File: src/rtl/gray_counter.sv
// gray_counter: N-bit Gray-code sequence generator behind a valid/ready handshake.
// Latency: 1 cycle from load, from rst release with en, or from a handshake to the next presented code.
// Backpressure: while out_valid=1 and out_ready=0, gray_out and out_valid hold; en and up_dn are ignored.
//
// Ports:
//   clk        rising-edge clock
//   rst        synchronous reset, active-high
//   en         permits presenting a new code
//   up_dn      step direction: 1 = increment, 0 = decrement
//   load       synchronous load strobe; loses only to rst
//   load_bin   binary start value taken when load=1
//   gray_out   registered Gray code, always gray(bin_cnt)
//   out_valid  gray_out holds a code not yet consumed
//   out_ready  downstream accepts gray_out this cycle
//   wrap       one-cycle pulse while the post-wrap code is presented
module gray_counter #(
  parameter int N = 4
) (
  input  logic         clk,
  input  logic         rst,
  input  logic         en,
  input  logic         up_dn,
  input  logic         load,
  input  logic [N-1:0] load_bin,
  output logic [N-1:0] gray_out,
  output logic         out_valid,
  input  logic         out_ready,
  output logic         wrap
);

  localparam logic [N-1:0] ONE      = N'(1);
  localparam logic [N-1:0] ALL_ONES = {N{1'b1}};

  logic [N-1:0] bin_cnt;
  logic [N-1:0] bin_nxt;
  logic         wrap_nxt;
  logic         hs;

  function automatic logic [N-1:0] to_gray(input logic [N-1:0] x);
    return x ^ (x >> 1);
  endfunction

  assign hs = out_valid && out_ready;

  // Next step value and whether that step crosses the modulo boundary.
  always_comb begin
    bin_nxt  = bin_cnt;
    wrap_nxt = 1'b0;
    if (up_dn) begin
      bin_nxt  = bin_cnt + ONE;
      wrap_nxt = (bin_cnt == ALL_ONES);
    end else begin
      bin_nxt  = bin_cnt - ONE;
      wrap_nxt = (bin_cnt == '0);
    end
  end

  // gray_out is written on the same edge as bin_cnt so it never lags it.
  always_ff @(posedge clk) begin
    if (rst) begin
      bin_cnt   <= '0;
      gray_out  <= '0;
      out_valid <= 1'b0;
      wrap      <= 1'b0;
    end else if (load) begin
      // A coincident handshake still consumes the current code; the step is dropped.
      bin_cnt   <= load_bin;
      gray_out  <= to_gray(load_bin);
      out_valid <= 1'b1;
      wrap      <= 1'b0;
    end else if (hs) begin
      // With en=0 the stepped code is kept but not presented until en returns.
      bin_cnt   <= bin_nxt;
      gray_out  <= to_gray(bin_nxt);
      out_valid <= en;
      wrap      <= wrap_nxt;
    end else if (!out_valid && en) begin
      out_valid <= 1'b1;
      wrap      <= 1'b0;
    end else begin
      wrap      <= 1'b0;
    end
  end

endmodule

File: config.mk
export PLATFORM = ihp-sg13g2
export DESIGN_NAME = gray_counter
export DESIGN_NICKNAME = d
export VERILOG_FILES = /design/src/rtl/gray_counter.sv
export SDC_FILE = /design/constraint.sdc
export NUM_CORES = 1
export LEC_CHECK = 0
export BUFFER_PORTS_ARGS = -buffer_cell sg13g2_buf_2
export CAP_MARGIN = 20
export CORE_AREA = 20 20 83 86
export CTS_BUF_LIST = sg13g2_buf_4 sg13g2_buf_8 sg13g2_buf_16
export CTS_CLUSTER_SIZE = 6
export DETAILED_ROUTE_END_ITERATION = 8
export DIE_AREA = 0 0 103 106
export PLACE_DENSITY = 0.46
export SLEW_MARGIN = 20
export SYNTH_ARGS = -nofsm -noshare
export SYNTH_HDL_FRONTEND = slang
export SYNTH_SLANG_ARGS = --single-unit
File: constraint.sdc
create_clock -name clk -period 1.19 [get_ports clk]
set_input_delay 0.0595 -clock clk [delete_from_list [all_inputs] [get_ports clk]]
set_output_delay 0.0595 -clock clk [all_outputs]
set_load 0.01 [all_outputs]
File: ihp-sg13g2_excerpts/config.mk
# Some lines of ihp-sg13g2/config.mk
# The design's config.mk overrides what is set with ?=.
export DONT_USE_CELLS += \
sg13g2_lgcp_1 \
sg13g2_sighold \
sg13g2_slgcp_1 \
sg13g2_dfrbp_2
export CORE_MARGIN ?= 17.5
export PLACE_DENSITY ?= 0.65
export MIN_ROUTING_LAYER    ?= Metal2
export MAX_ROUTING_LAYER    ?= Metal5
File: ihp-sg13g2_excerpts/tech.lef
# Some lines of ihp-sg13g2/lef/sg13g2_tech.lef
LAYER Metal2
  TYPE ROUTING ;
  DIRECTION VERTICAL ;
  PITCH 0.48 ;
  WIDTH 0.20 ;
END Metal2
LAYER Metal3
  TYPE ROUTING ;
  DIRECTION HORIZONTAL ;
  PITCH 0.42 ;
  WIDTH 0.20 ;
END Metal3
LAYER Metal4
  TYPE ROUTING ;
  DIRECTION VERTICAL ;
  PITCH 0.48 ;
  WIDTH 0.20 ;
END Metal4
LAYER Metal5
  TYPE ROUTING ;
  DIRECTION HORIZONTAL ;
  PITCH 0.42 ;
  WIDTH 0.20 ;
END Metal5
# Some lines of ihp-sg13g2/lef/sg13g2_stdcell.lef
SITE CoreSite
  CLASS CORE ;
  SIZE 0.48 BY 3.78 ;
END CoreSite
File: ihp-sg13g2_excerpts/setRC.tcl
# Some lines of ihp-sg13g2/setRC.tcl
# Resistance in kohm and capacitance in pF, per um of wire. Final timing uses extracted values instead.
set_layer_rc -layer Metal2 -resistance 2.53519E-03 -capacitance 1.69121E-04
set_layer_rc -layer Metal3 -resistance 1.54329E-03 -capacitance 1.82832E-04
set_layer_rc -layer Metal4 -resistance 6.31424E-04 -capacitance 1.66454E-04
set_layer_rc -layer Metal5 -resistance 6.84051E-04 -capacitance 8.57431E-05
set_wire_rc -signal -resistance 2.07259E-03 -capacitance 1.73072E-04
set_wire_rc -clock -resistance 2.48603E-03 -capacitance 1.44812E-04
File: ihp-sg13g2_excerpts/cells.lib
/* Parts of the Liberty data used for synthesis and timing (excerpt, values as in the source).
   Cells: for some kinds of gate, the type with the most total area after synthesis of the first
   run. It also covers part of the worst setup path after layout of the first run. Delay tables are
   given for some arcs of that path, cut to the rows and columns near its slews and loads. Where
   several tables fit an arc's edges, the slowest sets its delay; tables that set no delay on this
   path are left out. Everything else is left out. */
/* ihp-sg13g2/lib/sg13g2_stdcell_typ_1p20V_25C.lib */
library (sg13g2_stdcell_typ_1p20V_25C) {
  delay_model : table_lookup;
  capacitive_load_unit (1,pf);
  leakage_power_unit : "1pW";
  time_unit : "1ns";
  voltage_unit : "1V";
  nom_temperature : 25;
  nom_voltage : 1.2;
  operating_conditions (sg13g2_stdcell_typ_1p20V_25C) {
    process : 1;
    temperature : 25;
    voltage : 1.2;
  }
  lu_table_template (TIMING_DELAY_7x7ds1) {
    variable_1 : input_net_transition;
    variable_2 : total_output_net_capacitance;
  }
  cell (sg13g2_a21oi_1) {
    area : 9.072;
    cell_leakage_power : 114.477;
    pin (Y) {
      direction : "output";
      function : "!((A1*A2)+B1)";
    }
    pin (A1) {
      direction : "input";
      capacitance : 0.00301392;
      rise_capacitance : 0.00298592;
      fall_capacitance : 0.00304192;
    }
    pin (A2) {
      direction : "input";
      capacitance : 0.00304949;
      rise_capacitance : 0.00309582;
      fall_capacitance : 0.00300316;
    }
    pin (B1) {
      direction : "input";
      capacitance : 0.00287829;
      rise_capacitance : 0.0029488;
      fall_capacitance : 0.00280779;
    }
  }
  cell (sg13g2_a21oi_2) {
    area : 14.5152;
    pin (Y) {
      direction : "output";
      function : "!((A1*A2)+B1)";
      timing () {
        related_pin : "A1";
        timing_sense : negative_unate;
        timing_type : combinational;
        cell_rise (TIMING_DELAY_7x7ds1) {
          index_1 ("0.0186, 0.0966");
          index_2 ("0.001, 0.0468");
          values ( \
            "0.0426892, 0.17852", \
            "0.0672979, 0.210893" \
          );
        }
      }
    }
    pin (A1) {
      direction : "input";
      capacitance : 0.00581304;
      rise_capacitance : 0.00575811;
      fall_capacitance : 0.00586796;
    }
    pin (A2) {
      direction : "input";
      capacitance : 0.00608028;
      rise_capacitance : 0.00617136;
      fall_capacitance : 0.0059892;
    }
    pin (B1) {
      direction : "input";
      capacitance : 0.00564011;
      rise_capacitance : 0.00578165;
      fall_capacitance : 0.00549856;
    }
  }
  cell (sg13g2_buf_1) {
    area : 7.2576;
    pin (X) {
      direction : "output";
      function : "A";
      timing () {
        related_pin : "A";
        timing_sense : positive_unate;
        timing_type : combinational;
        cell_rise (TIMING_DELAY_7x7ds1) {
          index_1 ("0.0186, 0.0966");
          index_2 ("0.0234, 0.039");
          values ( \
            "0.115315, 0.158891", \
            "0.149228, 0.192875" \
          );
        }
      }
    }
    pin (A) {
      direction : "input";
      capacitance : 0.00226339;
      rise_capacitance : 0.00229273;
      fall_capacitance : 0.00223405;
    }
  }
  cell (sg13g2_dfrbpq_1) {
    area : 48.9888;
    cell_leakage_power : 510.516;
    pin (Q) {
      direction : "output";
      function : "IQ";
      timing () {
        related_pin : "CLK";
        timing_sense : non_unate;
        timing_type : rising_edge;
        cell_rise (TIMING_DELAY_7x7ds1) {
          index_1 ("0.0186, 0.0966, 0.174");
          index_2 ("0.001, 0.0234");
          values ( \
            "0.156312, 0.221556", \
            "0.193883, 0.259702", \
            "0.219552, 0.28525" \
          );
        }
      }
    }
    pin (CLK) {
      direction : "input";
      capacitance : 0.00276968;
      rise_capacitance : 0.00296935;
      fall_capacitance : 0.00253673;
    }
    pin (D) {
      direction : "input";
      capacitance : 0.00141962;
      rise_capacitance : 0.00140953;
      fall_capacitance : 0.00142972;
    }
    pin (RESET_B) {
      direction : "input";
      capacitance : 0.00508666;
      rise_capacitance : 0.00509659;
      fall_capacitance : 0.00507838;
    }
    ff (IQ,IQN) {
      clear : "RESET_B'";
      clocked_on : "CLK";
      next_state : "D";
    }
  }
  cell (sg13g2_mux2_1) {
    area : 18.144;
    cell_leakage_power : 246.339;
    pin (X) {
      direction : "output";
      function : "(!S*A0)+(S*A1)";
      timing () {
        related_pin : "S";
        timing_sense : negative_unate;
        timing_type : combinational;
        when : "(A0 * !A1)";
        cell_fall (TIMING_DELAY_7x7ds1) {
          index_1 ("0.0186, 0.0966");
          index_2 ("0.001, 0.0234");
          values ( \
            "0.138607, 0.204684", \
            "0.171992, 0.237997" \
          );
        }
      }
    }
    pin (A0) {
      direction : "input";
      capacitance : 0.00278055;
      rise_capacitance : 0.00282301;
      fall_capacitance : 0.00273808;
    }
    pin (A1) {
      direction : "input";
      capacitance : 0.00288461;
      rise_capacitance : 0.0029269;
      fall_capacitance : 0.00284232;
    }
    pin (S) {
      direction : "input";
      capacitance : 0.00505031;
      rise_capacitance : 0.00509659;
      fall_capacitance : 0.00500403;
    }
  }
  cell (sg13g2_nand3_1) {
    area : 9.072;
    pin (Y) {
      direction : "output";
      function : "!(A*B*C)";
      timing () {
        related_pin : "B";
        timing_sense : negative_unate;
        timing_type : combinational;
        cell_fall (TIMING_DELAY_7x7ds1) {
          index_1 ("0.0966, 0.174");
          index_2 ("0.001, 0.0234, 0.039");
          values ( \
            "0.0793009, 0.223065, 0.316535", \
            "0.0964369, 0.254611, 0.349713" \
          );
        }
      }
    }
    pin (A) {
      direction : "input";
      capacitance : 0.00287977;
      rise_capacitance : 0.00291574;
      fall_capacitance : 0.0028438;
    }
    pin (B) {
      direction : "input";
      capacitance : 0.00300949;
      rise_capacitance : 0.00311491;
      fall_capacitance : 0.00290407;
    }
    pin (C) {
      direction : "input";
      capacitance : 0.00297917;
      rise_capacitance : 0.00310025;
      fall_capacitance : 0.00285809;
    }
  }
  cell (sg13g2_o21ai_1) {
    area : 9.072;
    cell_leakage_power : 126.64;
    pin (Y) {
      direction : "output";
      function : "!((A1+A2)*B1)";
      timing () {
        related_pin : "B1";
        timing_sense : negative_unate;
        timing_type : combinational;
        when : "(!A1 * A2)";
        cell_rise (TIMING_DELAY_7x7ds1) {
          index_1 ("0.0186, 0.0966");
          index_2 ("0.001, 0.0234, 0.039");
          values ( \
            "0.0262113, 0.103863, 0.156151", \
            "0.049992, 0.147256, 0.200681" \
          );
        }
      }
    }
    pin (A1) {
      direction : "input";
      capacitance : 0.00337155;
      rise_capacitance : 0.00346418;
      fall_capacitance : 0.00327892;
    }
    pin (A2) {
      direction : "input";
      capacitance : 0.0033406;
      rise_capacitance : 0.00352754;
      fall_capacitance : 0.00315366;
    }
    pin (B1) {
      direction : "input";
      capacitance : 0.00320963;
      rise_capacitance : 0.00329962;
      fall_capacitance : 0.00311964;
    }
  }
  cell (sg13g2_xor2_1) {
    area : 14.5152;
    cell_leakage_power : 184.817;
    pin (X) {
      direction : "output";
      function : "(A^B)";
    }
    pin (A) {
      direction : "input";
      capacitance : 0.00574527;
      rise_capacitance : 0.00581365;
      fall_capacitance : 0.00567688;
    }
    pin (B) {
      direction : "input";
      capacitance : 0.00513561;
      rise_capacitance : 0.00521677;
      fall_capacitance : 0.00505445;
    }
  }
}
# Cells and area after synthesis of the first run, for the excerpt's cell types
[synth_cells_by_type] cell="dfrbpq_1" count=9 area_um2=440.9
[synth_cells_by_type] cell="o21ai_1" count=8 area_um2=72.6
[synth_cells_by_type] cell="xor2_1" count=5 area_um2=72.6
[synth_cells_by_type] cell="mux2_1" count=3 area_um2=54.4
[synth_cells_by_type] cell="a21oi_1" count=5 area_um2=45.4
[synth_cells_by_type] cell="a21oi_2" count=3 area_um2=43.5
[synth_cells_by_type] cell="nand3_1" count=3 area_um2=27.2
[synth_cells_by_type] cell="buf_1" count=2 area_um2=14.5
[synth_cells_by_type] cell="other types (19)" count=38 area_um2=426.4
[synth_cells_by_type] cell="all cells" count=76 area_um2=1197.5

# Worst setup path after layout of the first run, arc by arc
# With extracted wires. A load is pins plus wire; the timer also models wire resistance, so a delay can differ from the table's value at that load.
[layout_launch] path_kind="reg-to-reg" launch_clk_at_ns=0.1656
[layout_arcs] cell="dfrbpq_1" arc="CLK->Q" edge_in_out="rise->rise" wire_delay_in_ns=0.0000 input_slew_ns=0.0394 output_load_pF=0.0141 cell_delay_ns=0.2044 out_arrival_ns=0.3701
[layout_arcs] cell="buf_1" arc="A->X" edge_in_out="rise->rise" wire_delay_in_ns=0.0001 input_slew_ns=0.0657 output_load_pF=0.0348 cell_delay_ns=0.1675 out_arrival_ns=0.5377
[layout_arcs] cell="nand3_1" arc="B->Y" edge_in_out="rise->fall" wire_delay_in_ns=0.0003 input_slew_ns=0.1475 output_load_pF=0.0065 cell_delay_ns=0.1280 out_arrival_ns=0.6660
[layout_arcs] cell="a21oi_2" arc="A1->Y" edge_in_out="fall->rise" wire_delay_in_ns=0.0000 input_slew_ns=0.0896 output_load_pF=0.0056 cell_delay_ns=0.0794 out_arrival_ns=0.7455
[layout_arcs] cell="mux2_1" arc="S->X" edge_in_out="rise->fall" wire_delay_in_ns=0.0000 input_slew_ns=0.0591 output_load_pF=0.0038 cell_delay_ns=0.1642 out_arrival_ns=0.9097
[layout_arcs] cell="o21ai_1" arc="B1->Y" edge_in_out="fall->rise" wire_delay_in_ns=0.0000 input_slew_ns=0.0378 output_load_pF=0.0055 cell_delay_ns=0.0486 out_arrival_ns=0.9583
[layout_path_end] t_arrival_ns=0.9584 required_time_ns=1.2223 setup_slack_ns=0.2639

==> metrics.md, run 1 <==
| Metric | Value |
|---|---|
| Status | completed |
| Count of cell types in the netlist | 27 |
| Std cell rows | 16 |
| GRT Total Usage | under 10% |
| Core area | around 3800 µm² |
| Seq/Total Area, Yosys | between 30% and 40% |
| Tightest Pin Transition | 0.160 ns |
| Period minus WS final | roughly 0.9 ns |
| Multi-input gate area | between 600 and 700 µm² |
| Share of cells above drive strength 1 | a little over a fifth |
| First-pass GRT wire length | between 3000 and 4000 µm |
| Leak | about 150 nW |
| Metal4 wire len | roughly 21 µm |
| Sw Ratio | between 10% and 20% |
| Final nets | around 110 |
| Post-synthesis average cell area | ~16 µm² |
| Number of buffers and inverters on the critical path | 1 |
| Post-synthesis compound-gate area fraction | between 15 and 20% |
| CTS sink count | 9 |
| Drt first pass iters | 4 |
| Max layer used | Metal4 |
| Cts bufs inserted | 3 |
| Initial antenna violation count | 0 |
| Simple-Gate Fraction of Synth Area | between 20 and 25% |
| Max-slew headroom | 93.6% |
| Via density | 5.32 |
| Synth-to-layout area growth | 15.2% |
| Critical Path Source Type | flip-flop |
| CTS max path bufs | 2 |
| Design area | ~1400 µm² |
| Root Driver | buf_4 |
| Die span in x | 103 µm |
| Net Sw Power | 0.136 mW |
| Mapped Cells | 76 |
| Main combinational cell family by area after synthesis | simple AND/OR/NAND/NOR gates |
| FMAX | between 1000 and 1500 MHz |
| CTS resizes | 0 |
| Fin crit share | between 70% and 80% |
| XOR/XNOR Fraction of Synth Area | approximately a tenth |
| Placed Area | about 1300 µm² |
| Ys Warns | 1 |
| Number of diodes | 0 |
| Setup bufs post-CTS | 0 |
| Worst path cell trace | buf_1 -> nand3_1 -> a21oi_2 -> mux2_1 -> o21ai_1 |
| RSZ-0062 raised after global routing | false |
| Total Wirelength | roughly 2100 µm |
| Final ANT Viol Nets | 0 |
| Initial detailed-routing violation count | 22 |
| CTS Hold Buffers Added | 0 |
| Pin count of the biggest net entering global routing | 9 |
| Crit-path leading delay family | flip-flops |
| Residual DRC | 0 |
| Clock power frac | between 20% and 30% |
| Max-fanout violation count | 0 |
| Clock latency on the worst-skew pair | ~0.17 ns |
| Routed length on Metal3 | between 900 and 1000 µm |
| # fillers | roughly 260 |
| Cell Area, Synth | ~1200 µm² |
| Clock skew | approximately 0.0022 ns |
| WL Metal2 | ~1200 µm |
| CTS tree | built |
| Sequential cell area | roughly 440 µm² |
| Seq pwr share | between 60% and 70% |
| Combinational power share | between 10% and 20% |
| Hold Path Class | input port to flip-flop |
| Pwr Density | slightly above 500 nW/µm² |
| CP arrival | 0.96 ns |
| Vias | 548 |
| P_int | 0.579 mW |
| Clk slew on worst S/H paths | 0.04 ns |
| Maxcap violations | 0 |
| # Taps | 0 |
| Gpl congestion | roughly 0.49 |
| Hold Vio Cnt, Final | 0 |
| Crit Path Max Fanout | 8 |
| Setup TNS | 0 ns |
| Grt ovf | 0 |
| H-tree level count | 1 |
| Synth Register Bits | 9 |
| CP endpoint kind | flip-flop |
| Die area | between 10000 and 15000 µm² |
| Post-DP HPWL | between 1500 and 2000 µm |
| Post-synthesis mux area share | ~4.5% |
| Commonest non-fill, non-tap cell in the layout | buf_2 |
| Final setup viols | 0 |
| Starting density of the core | between 30% and 40% |
| Slowest CP cell | dfrbpq_1 |
| IO buf count | 15 |
| VDD IR max | between 2000 and 3000 µV |
| Die Span Y | between 100 and 150 µm |
| WL/cell | approximately 20 µm |
| Commonest cells after routing, fill and taps aside | 15 x buf_2, 9 x dfrbpq_1, 9 x tiehi, 8 x o21ai_1, 6 x inv_1 |
| Top_reg_cell synth | dfrbpq_1 |
| CP peak stage delay | ~0.20 ns |
| Reg2reg setup slack | 0.26 ns |
| Number of global-route vias before repair | around 560 |
| # IOs | 16 |
| WS Path Type | flip-flop to flip-flop |
| Slew Limit Fails | 0 |
| Required @ worst endpoint | between 1 and 1.5 ns |
## power by group through the flow
stage,combinational [mW],clock [mW],sequential [mW]
floorplan,0.0804,0,0.448
finish,0.107,0.164,0.444
detailed placement,0.108,0,0.449
CTS,0.108,0.174,0.444
global route,0.118,0.184,0.446
global placement,0.108,0,0.449
## metal layers
layer	vias to the layer above	GRT usage [%]
Metal5	-	0
Metal2	229	7.13
Metal3	4	4.34
Metal4	0	0
Metal1	315	-
## synth_stat cells (3+ instances only)
cell type  number  share of area, %
dfrbpq_1        9                37
or3_1           3               3.2
nor2_1          4               2.4
o21ai_1         8               6.1
nand2_1         4               2.4
mux2_1          3               4.5
nand3_1         3               2.3
xor2_1          5               6.1
a21oi_1         5               3.8
xnor2_1         3               3.6
inv_1           5               2.3
a21oi_2         3               3.6
## per-stage QoR
step	hold slack [ns]	worst slack (ns)	std cells	total power [mW]	util, %
global route	0.0934	0.191	103	0.748	36.5
floorplan	0.168	0.393	84	0.529	-
detailed placement	0.263	0.285	99	0.557	35.2
global placement	0.262	0.287	99	0.557	35.2
CTS	0.0895	0.267	103	0.726	36.5
finish	0.0935	0.264	103	0.715	36.5
## registers in the layout, summed over array words and instances, names as in the netlist
name / count
gray_out: 4
out_valid: 1
wrap: 1
bin_cnt: 3
## final cells by class
| class | count | area share [%] |
|---|---|---|
| Clock inverter | 1 | 0.395 |
| Inverter | 5 | 1.97 |
| Multi-Input combinational cell | 56 | 45.3 |
| Sequential cell | 9 | 32.0 |
| Timing Repair Buffer | 20 | 12.5 |
| Clock buffer | 3 | 3.16 |
| Tie cell | 9 | 4.74 |
## worst register-to-register path: stages (launching register included)
cell and delay, ns:
dfrbpq_1 0.20, buf_1 0.17, nand3_1 0.13, a21oi_2 0.08, mux2_1 0.16, o21ai_1 0.05
## cell families after synthesis
| family | count (synthesis) |
|---|---|
| muxes | 3 |
| DFF | 9 |
| buffers and inverters | 10 |
| AOI/OAI and AO/OA | 18 |
| xor gates and xnor gates | 8 |
| other | 1 |
| and+or+nand+nor | 27 |
## path summary, 6_finish.rpt
kind | from | end | depth (start not counted)
max | bin_cnt[1]$_SDFFE_PP0P_ | bin_cnt[2]$_SDFFE_PP0P_ | 5
min | en | out_valid$_SDFFE_PP0P_ | 3
max reg2reg | bin_cnt[1]$_SDFFE_PP0P_ | bin_cnt[2]$_SDFFE_PP0P_ | 5
min reg2reg | out_valid$_SDFFE_PP0P_ | out_valid$_SDFFE_PP0P_ | 2
Power figures use the tool's default switching activity.
==> inputs of run 2 (changes only) <==
==> constraint.sdc (replaced) <==
create_clock -name clk -period 0.9 [get_ports clk]
set_input_delay 0.045 -clock clk [delete_from_list [all_inputs] [get_ports clk]]
set_output_delay 0.045 -clock clk [all_outputs]
set_load 0.01 [all_outputs]
==> run 2 against run 1 <==
  * Critical path type unchanged
  * Final cell count up 1.9%
  * Sequential cell count unchanged
  * Critical path depth down 2
  * Sequential power up 33%
  * Hold slack worse by 0.038 ns
==> metrics.md, run 2 (synthesized netlist as in run 1, its figures left out) <==
| Metric | Value |
|---|---|
| Status | completed |
| Drt first pass iters | 4 (unchanged) |
| Setup ws final | 0.0765 ns (-0.187 ns) |
| Most flops, register | gray_out |
| Residual DRC | 0 (unchanged) |
| Gpl congestion | 0.487 (+0.41%) |
| Max reg flops | 4 (unchanged) |
| VDD IR max | 2160 µV (-16%) |
| WL/cell | 21.2 µm (+4.7%) |
| Routed length on Metal3 | 1000 µm (+11%) |
| Hold Vio Cnt, Final | 0 (unchanged) |
| WS Path Type | flip-flop to flip-flop |
| CTS sink count | 9 (unchanged) |
| Total Wirelength | 2220 µm (+6.7%) |
| Reg2reg setup slack | 0.08 ns (-0.19 ns) |
| CP arrival | 0.86 ns (-0.10 ns) |
| Number of diodes | 0 (unchanged) |
| CTS tree | built |
| # Taps | 0 (unchanged) |
| Hold Path Class | input port to flip-flop |
| Initial antenna violation count | 0 (unchanged) |
| CTS max path bufs | 2 (unchanged) |
| Period minus WS final | 0.823 ns (-0.103 ns) |
| Core area | 3770 µm² (unchanged) |
| Commonest non-fill, non-tap cell in the layout | buf_2 |
| Root Driver | buf_4 |
| CTS resizes | 0 (unchanged) |
| Fin crit share | 91.5% (+14 points) |
| Tightest Pin Transition | 0.157 ns (-0.00256 ns) |
| R2r endpoint | gray_out[1]$_SDFFE_PP0P_ |
| Regs by FF count | gray_out: 4 flops, bin_cnt: 3 flops |
| Total Power | 0.965 mW (+35%) |
| Starting density of the core | 31.7% (unchanged) |
| Vias | 579 (+5.7%) |
| Pin count of the biggest net entering global routing | 9 (unchanged) |
| Maxcap violations | 0 (unchanged) |
| Post-DP HPWL | 1820 µm (+6.7%) |
| Utilization after layout | 37.5% (+0.96 points) |
| Initial detailed-routing violation count | 18 (-18%) |
| Crit Reg-Reg Startpoint | out_valid$_SDFFE_PP0P_ |
| Leak | 150 nW (-2.4%) |
| RSZ-0062 raised after global routing | false |
| Final nets | 116 (+1.8%) |
| Final setup viols | 0 (unchanged) |
| Critical Path Source | out_valid$_SDFFE_PP0P_ |
| IO buf count | 15 (unchanged) |
| Via density | 5.51 (+3.6%) |
| Worst Setup EP | gray_out[1]$_SDFFE_PP0P_ |
| Clk slew on worst S/H paths | 0.04 ns (about the same) |
| Slew Limit Fails | 0 (unchanged) |
| Share of cells above drive strength 1 | 24.8% (+3.4 points) |
| Commonest cells after routing, fill and taps aside | 16 x buf_2, 9 x tiehi, 8 x o21ai_1, 7 x dfrbpq_1, 6 x inv_1 |
| GRT Total Usage | 3.09% (+0.33 points) |
| H-tree level count | 1 (unchanged) |
| Setup slack at placement | 0.0793 ns (-0.206 ns) |
| Die Span Y | 106 µm (unchanged) |
| # IOs | 16 (unchanged) |
| CP endpoint kind | flip-flop |
| Metal4 wire len | 26 µm (+24%) |
| First-pass GRT wire length | 3680 µm (+14%) |
| Pwr Density | 682 nW/µm² (+32%) |
| Max-fanout violation count | 0 (unchanged) |
| Setup TNS | 0 ns (unchanged) |
| Synth-to-layout area growth | 18.2% |
| FMAX | 1210 MHz (+12%) |
| Final ANT Viol Nets | 0 (unchanged) |
| Die span in x | 103 µm (unchanged) |
| Crit Path Max Fanout | 5 (-3) |
| Clock latency on the worst-skew pair | 0.17 ns (about the same) |
| WL Metal2 | 1190 µm (+2.9%) |
| Max-slew headroom | 93.7% (+0.10 points) |
| Required @ worst endpoint | 0.93 ns (-0.29 ns) |
| Clock skew | 0.00267 ns (+0.000508 ns) |
| Setup bufs post-CTS | 0 (unchanged) |
| Register-to-Register Path Depth | 3 (-2) |
| Grt ovf | 0 (unchanged) |
| CTS Hold Buffers Added | 0 (unchanged) |
| Number of global-route vias before repair | 623 (+12%) |
| Critical Path Source Type | flip-flop |
| Die area | 10900 µm² (unchanged) |
| Std cell rows | 16 (unchanged) |
| Cts bufs inserted | 3 (unchanged) |
run 2: cell type report:
class / count / area (µm²)
clock buffers: 3 / 43.5
clock inverters: 1 / 5.44
fillers: 265 / 2360
inverters: 5 / 27.2
multi-input cells: 56 / 624
flip-flops and latches: 9 / 445
tie cells: 9 / 65.3
repair buffers: 22 / 205
run 2: per-stage QoR:
step | cell area [µm²] | hold WS, ns | std cells
6_report | 1420 | 0.0553 | 105
5_1_grt | 1420 | 0.0670 | 105
4_1_cts | 1410 | 0.0568 | 105
3_5_place_dp | 1360 | 0.238 | 101
3_3_place_gp | 1360 | 0.235 | 101
2_1_floorplan | 1260 | 0.154 | 84
run 2: worst max-delay path: stages, from the launching register on:
cell	delay, ns
dfrbpq_1	0.22
and2_1	0.18
nand3b_1	0.18
o21ai_1	0.12
run 2: worst min-delay path by stage:
stage	from	to	slack [ns]	depth (start not counted)
4_1_cts	rst	bin_cnt[1]$_SDFFE_PP0P_	0.06	2
5_1_grt	rst	bin_cnt[1]$_SDFFE_PP0P_	0.07	2
2_1_floorplan	load_bin[2]	bin_cnt[2]$_SDFFE_PP0P_	0.15	2
3_5_place_dp	rst	bin_cnt[1]$_SDFFE_PP0P_	0.24	2
6_report	rst	bin_cnt[1]$_SDFFE_PP0P_	0.06	2
3_3_place_gp	rst	bin_cnt[1]$_SDFFE_PP0P_	0.24	2
run 2: per-layer routing:
metal	global-route usage, %	up-vias	part of all wire (%)
Metal1	-	318	-
Metal4	0	0	1.2
Metal3	4.87	10	45
Metal2	7.95	251	54
Metal5	0	-	0
run 2: report_power, final:
part / internal (mW) / switching [mW]
sequential: 0.573 / 0.0167
clock: 0.126 / 0.0993
combinational: 0.0751 / 0.0756
==> inputs of run 3 (changes only) <==
--- a/config.mk
+++ b/config.mk
@@ -5,14 +5,14 @@
 export SDC_FILE = /design/constraint.sdc
 export NUM_CORES = 1
 export LEC_CHECK = 0
+export ABC_AREA = 1
 export BUFFER_PORTS_ARGS = -buffer_cell sg13g2_buf_2
 export CAP_MARGIN = 20
 export CORE_AREA = 20 20 83 86
 export CTS_BUF_LIST = sg13g2_buf_4 sg13g2_buf_8 sg13g2_buf_16
-export CTS_CLUSTER_SIZE = 6
 export DETAILED_ROUTE_END_ITERATION = 8
 export DIE_AREA = 0 0 103 106
-export PLACE_DENSITY = 0.46
+export PLACE_DENSITY = 0.47
 export SLEW_MARGIN = 20
 export SYNTH_ARGS = -nofsm -noshare
 export SYNTH_HDL_FRONTEND = slang
==> run 3 against run 2 <==
  * The flow now finishes with violations (negative setup slack)
  * Critical path depth up 7
  * Sequential cell count unchanged
  * Synthesized cell count is 25% higher
  * Cell area grew 12%
  * First-iteration DRC count increased by 130%
  * Clock skew up 0.0015 ns
  * Sequential share of layout area shrank 3.2 points
  * Fmax decreased by 10%
  * Largest power group unchanged
  * Count of clock-buffer cells in the layout did not move
  * Register-to-register slack worse by 0.096 ns
  * Hold slack lost 0.0081 ns
  * Highest routed layer unchanged
==> metrics.md, run 3 <==
| Metric | Value |
|---|---|
| Regs by FF count | gray_out: 4 flops, bin_cnt: 3 flops |
| CTS tree | built |
| R2r endpoint | gray_out[2]$_SDFFE_PP0P_ |
| Top-area cell type share of the netlist area | 35.9% (-0.92 points) |
| # IOs | 16 (unchanged) |
| Critical Path Source | bin_cnt[1]$_SDFFE_PP0P_ |
| Slowest CP cell | dfrbpq_2 |
| Reg2reg setup slack | -0.02 ns (-0.10 ns) |
| WL/cell | 17.6 µm (-17%) |
| Fin crit share | 102% (+11 points) |
| Mapped Cells | 95 (+25%) |
| Synth top cells by count | 19 x nand2_1, 10 x a21oi_1, 9 x dfrbpq_1 |
| Post-synthesis mux area share | 0% (-4.5 points) |
| Synth top area cells | dfrbpq_1 36%, nand2_1 11%, a21oi_1 7.4%, nand3_1 5.9%, nand2_2 4.4% |
| Max-slew headroom | 94.8% (+1.0 points) |
| H-tree level count | 1 (unchanged) |
| Die Span Y | 106 µm (unchanged) |
| Root Driver | buf_4 |
| Synth Register Bits | 9 (unchanged) |
| Post-synth top area cell | dfrbpq_1 |
| Die area | 10900 µm² (unchanged) |
| Worst path cell trace | inv_8 -> nand3_1 -> nand2_2 -> nand3b_1 -> nand2_1 -> nor2b_2 -> nand2b_2 -> nand2_2 -> nor2_2 -> nor2b_2 |
| Setup TNS | -0.0199 ns (-0.0199 ns) |
| Synth-to-layout area growth | 28.7% |
| Die span in x | 103 µm (unchanged) |
| RSZ-0062 raised after global routing | true |
| Count leader, synth | nand2_1 |
| Crit Path Max Fanout | 5 (unchanged) |
| Top_reg_cell synth | dfrbpq_1 |
| Setup ws final | -0.0199 ns (-0.0965 ns) |
| Commonest cells after routing, fill and taps aside | 15 x buf_2, 15 x buf_1, 14 x nand2_1, 10 x nand2_2 |
| Post-synthesis average cell area | 12.9 µm² (-18%) |
| Count of cell types in the netlist | 27 (unchanged) |
| Failing checks | negative setup slack |
| Vias | 633 (+9.3%) |
| Final nets | 145 (+25%) |
| P_int | 0.815 mW (+5.3%) |
| CTS Hold Buffers Added | 0 (unchanged) |
| Max-fanout violation count | 0 (unchanged) |
| Sw Ratio | 22.8% (+2.9 points) |
| Pwr Density | 668 nW/µm² (-2.1%) |
| CP arrival | 0.98 ns (+0.12 ns) |
| Critical Path Source Type | flip-flop |
| Routed length on Metal3 | 1010 µm (+0.20%) |
| Main combinational cell family by area after synthesis | simple AND/OR/NAND/NOR gates |
| Initial detailed-routing violation count | 42 (+24) |
| Post-DP HPWL | 1950 µm (+7.3%) |
| VDD IR max | 4260 µV (+97%) |
| Most flops, register | gray_out |
| Register-to-Register Path Depth | 10 (+7) |
| Share of cells above drive strength 1 | 33.6% (+8.8 points) |
| Max reg flops | 4 (unchanged) |
| CP peak stage delay | 0.22 ns (about the same) |
| Clk slew on worst S/H paths | 0.04 ns (about the same) |
| Starting density of the core | 32.5% (+0.82 points) |
| GRT Total Usage | 3.49% (+0.39 points) |
| Status | complete, but fails checks |
| WS Path Type | flip-flop to flip-flop |
| Number of diodes | 0 (unchanged) |
| XOR/XNOR Fraction of Synth Area | 2.36% (-7.3 points) |
| Initial antenna violation count | 0 (unchanged) |
| Worst Setup EP | gray_out[2]$_SDFFE_PP0P_ |
| Number of global-route vias before repair | 712 (+14%) |
| Clock power frac | 21.4% (-1.9 points) |
| Period minus WS final | 0.920 ns (+0.0965 ns) |
| Clock skew | 0.00413 ns (+0.00145 ns) |
| Pin count of the biggest net entering global routing | 9 (unchanged) |
| Metal4 wire len | 15 µm (-42%) |
| First-pass GRT wire length | 4170 µm (+13%) |
| Std cell rows | 16 (unchanged) |
| Simple-Gate Fraction of Synth Area | 40.8% (+18 points) |
| CTS sink count | 9 (unchanged) |
| Combinational power share | 22.2% (+6.6 points) |
| Total Wirelength | 2350 µm (+5.9%) |
| Hold Vio Cnt, Final | 0 (unchanged) |
| Drt first pass iters | 2 (-2) |
| Residual DRC | 0 (unchanged) |
| # Taps | 0 (unchanged) |
| Tightest Pin Transition | 0.132 ns (-0.0256 ns) |
| Slew Limit Fails | 0 (unchanged) |
| CP endpoint kind | flip-flop |
| WL Metal2 | 1330 µm (+12%) |
| Net Sw Power | 0.240 mW (+25%) |
| Total Power | 1.06 mW (+9.3%) |
| Cts bufs inserted | 3 (unchanged) |
| FMAX | 1090 MHz (-10%) |
| Cell Area, Synth | 1230 µm² (+2.6%) |
| IO buf count | 15 (unchanged) |
| Post-synthesis compound-gate area fraction | 10.0% (-5.6 points) |
| Gpl congestion | 0.512 (+5.2%) |
| Seq/Total Area, Yosys | 35.9% (-0.92 points) |
| Seq pwr share | 56.4% (-4.7 points) |
| Maxcap violations | 0 (unchanged) |
| Hold Path Class | input port to flip-flop |
| Clock latency on the worst-skew pair | 0.17 ns (about the same) |
| Ys Warns | 1 (unchanged) |
| Grt ovf | 0 (unchanged) |
| Leak | 141 nW (-6.2%) |
| Final ANT Viol Nets | 0 (unchanged) |
| Via density | 4.72 (-14%) |
| CTS max path bufs | 2 (unchanged) |
| Required @ worst endpoint | 0.96 ns (+0.03 ns) |
| Core area | 3770 µm² (unchanged) |
| Final setup viols | 1 (+1) |
| Crit Reg-Reg Startpoint | bin_cnt[1]$_SDFFE_PP0P_ |
-- run 3: kinds of logic after synthesis --
family / Yosys count
simple gates: 55
buf+inv: 15
compound gates: 13
flops: 9
xor+xnor: 2
other cells: 1
-- run 3: cell type report --
type                            count  area (µm²)
Clock buffer                        3        43.5
Clock inverter                      1        5.44
Fill cell                         260        2190
Inverter                           12        98.0
Multi-Input combinational cell     70         677
Sequential cell                     9         446
Tie cell                            9        65.3
Timing Repair Buffer               30         245
-- run 3: worst max-delay path: cells and delay by family (launching register included) --
| kind | cells | cell delay (ns) |
|---|---|---|
| buf+inv | 1 | 0.03 |
| flops | 1 | 0.22 |
| simple gates | 9 | 0.55 |
-- run 3: how the worst min path moves through the flow --
stage / start / to / slack, ns / cells past startpoint
after detailed placement: rst / gray_out[3]$_SDFFE_PP0P_ / 0.23 / 2
after floorplan: load_bin[0] / bin_cnt[0]$_SDFFE_PP0P_ / 0.17 / 2
after global routing: rst / bin_cnt[2]$_SDFFE_PP0P_ / 0.05 / 2
final: rst / bin_cnt[2]$_SDFFE_PP0P_ / 0.05 / 2
after CTS: rst / gray_out[3]$_SDFFE_PP0P_ / 0.05 / 2
after global placement: rst / gray_out[3]$_SDFFE_PP0P_ / 0.22 / 2
-- run 3: repair_timing --
item | CTS | global route
pin swaps | 2 | 3
gates cloned | 0 | 0
setup endpoints to repair | 5 | 6
setup buffers | 1 | 1
resized for setup | 4 | 5
-- run 3: stage by stage --
step | std cells | hold slack [ns] | worst slack (ns) | util (%) | area [µm²]
2_1_floorplan | 103 | 0.172 | 0.0220 | - | 1290
3_3_place_gp | 128 | 0.217 | -0.0235 | 39.4 | 1490
3_5_place_dp | 128 | 0.227 | -0.0434 | 39.4 | 1490
4_1_cts | 133 | 0.0472 | -0.0178 | 41.2 | 1550
5_1_grt | 134 | 0.0518 | -0.119 | 41.9 | 1580
6_report | 134 | 0.0473 | -0.0199 | 41.9 | 1580
-- run 3: metal layers --
layer	global-route usage (%)	vias to the layer above	part of all wire, %
Metal5	0	-	0
Metal4	0	0	0.64
Metal3	5.20	6	43
Metal2	9.38	250	57
Metal1	-	377	-
-- run 3: power by group through the flow --
stage          Sequential, mW  Clock, mW  Combinational [mW]
6_report                0.595      0.226               0.234
5_1_grt                 0.597      0.250               0.269
4_1_cts                 0.596      0.237               0.228
3_5_place_dp            0.599          0               0.223
3_3_place_gp            0.598          0               0.222
2_1_floorplan           0.601          0               0.147
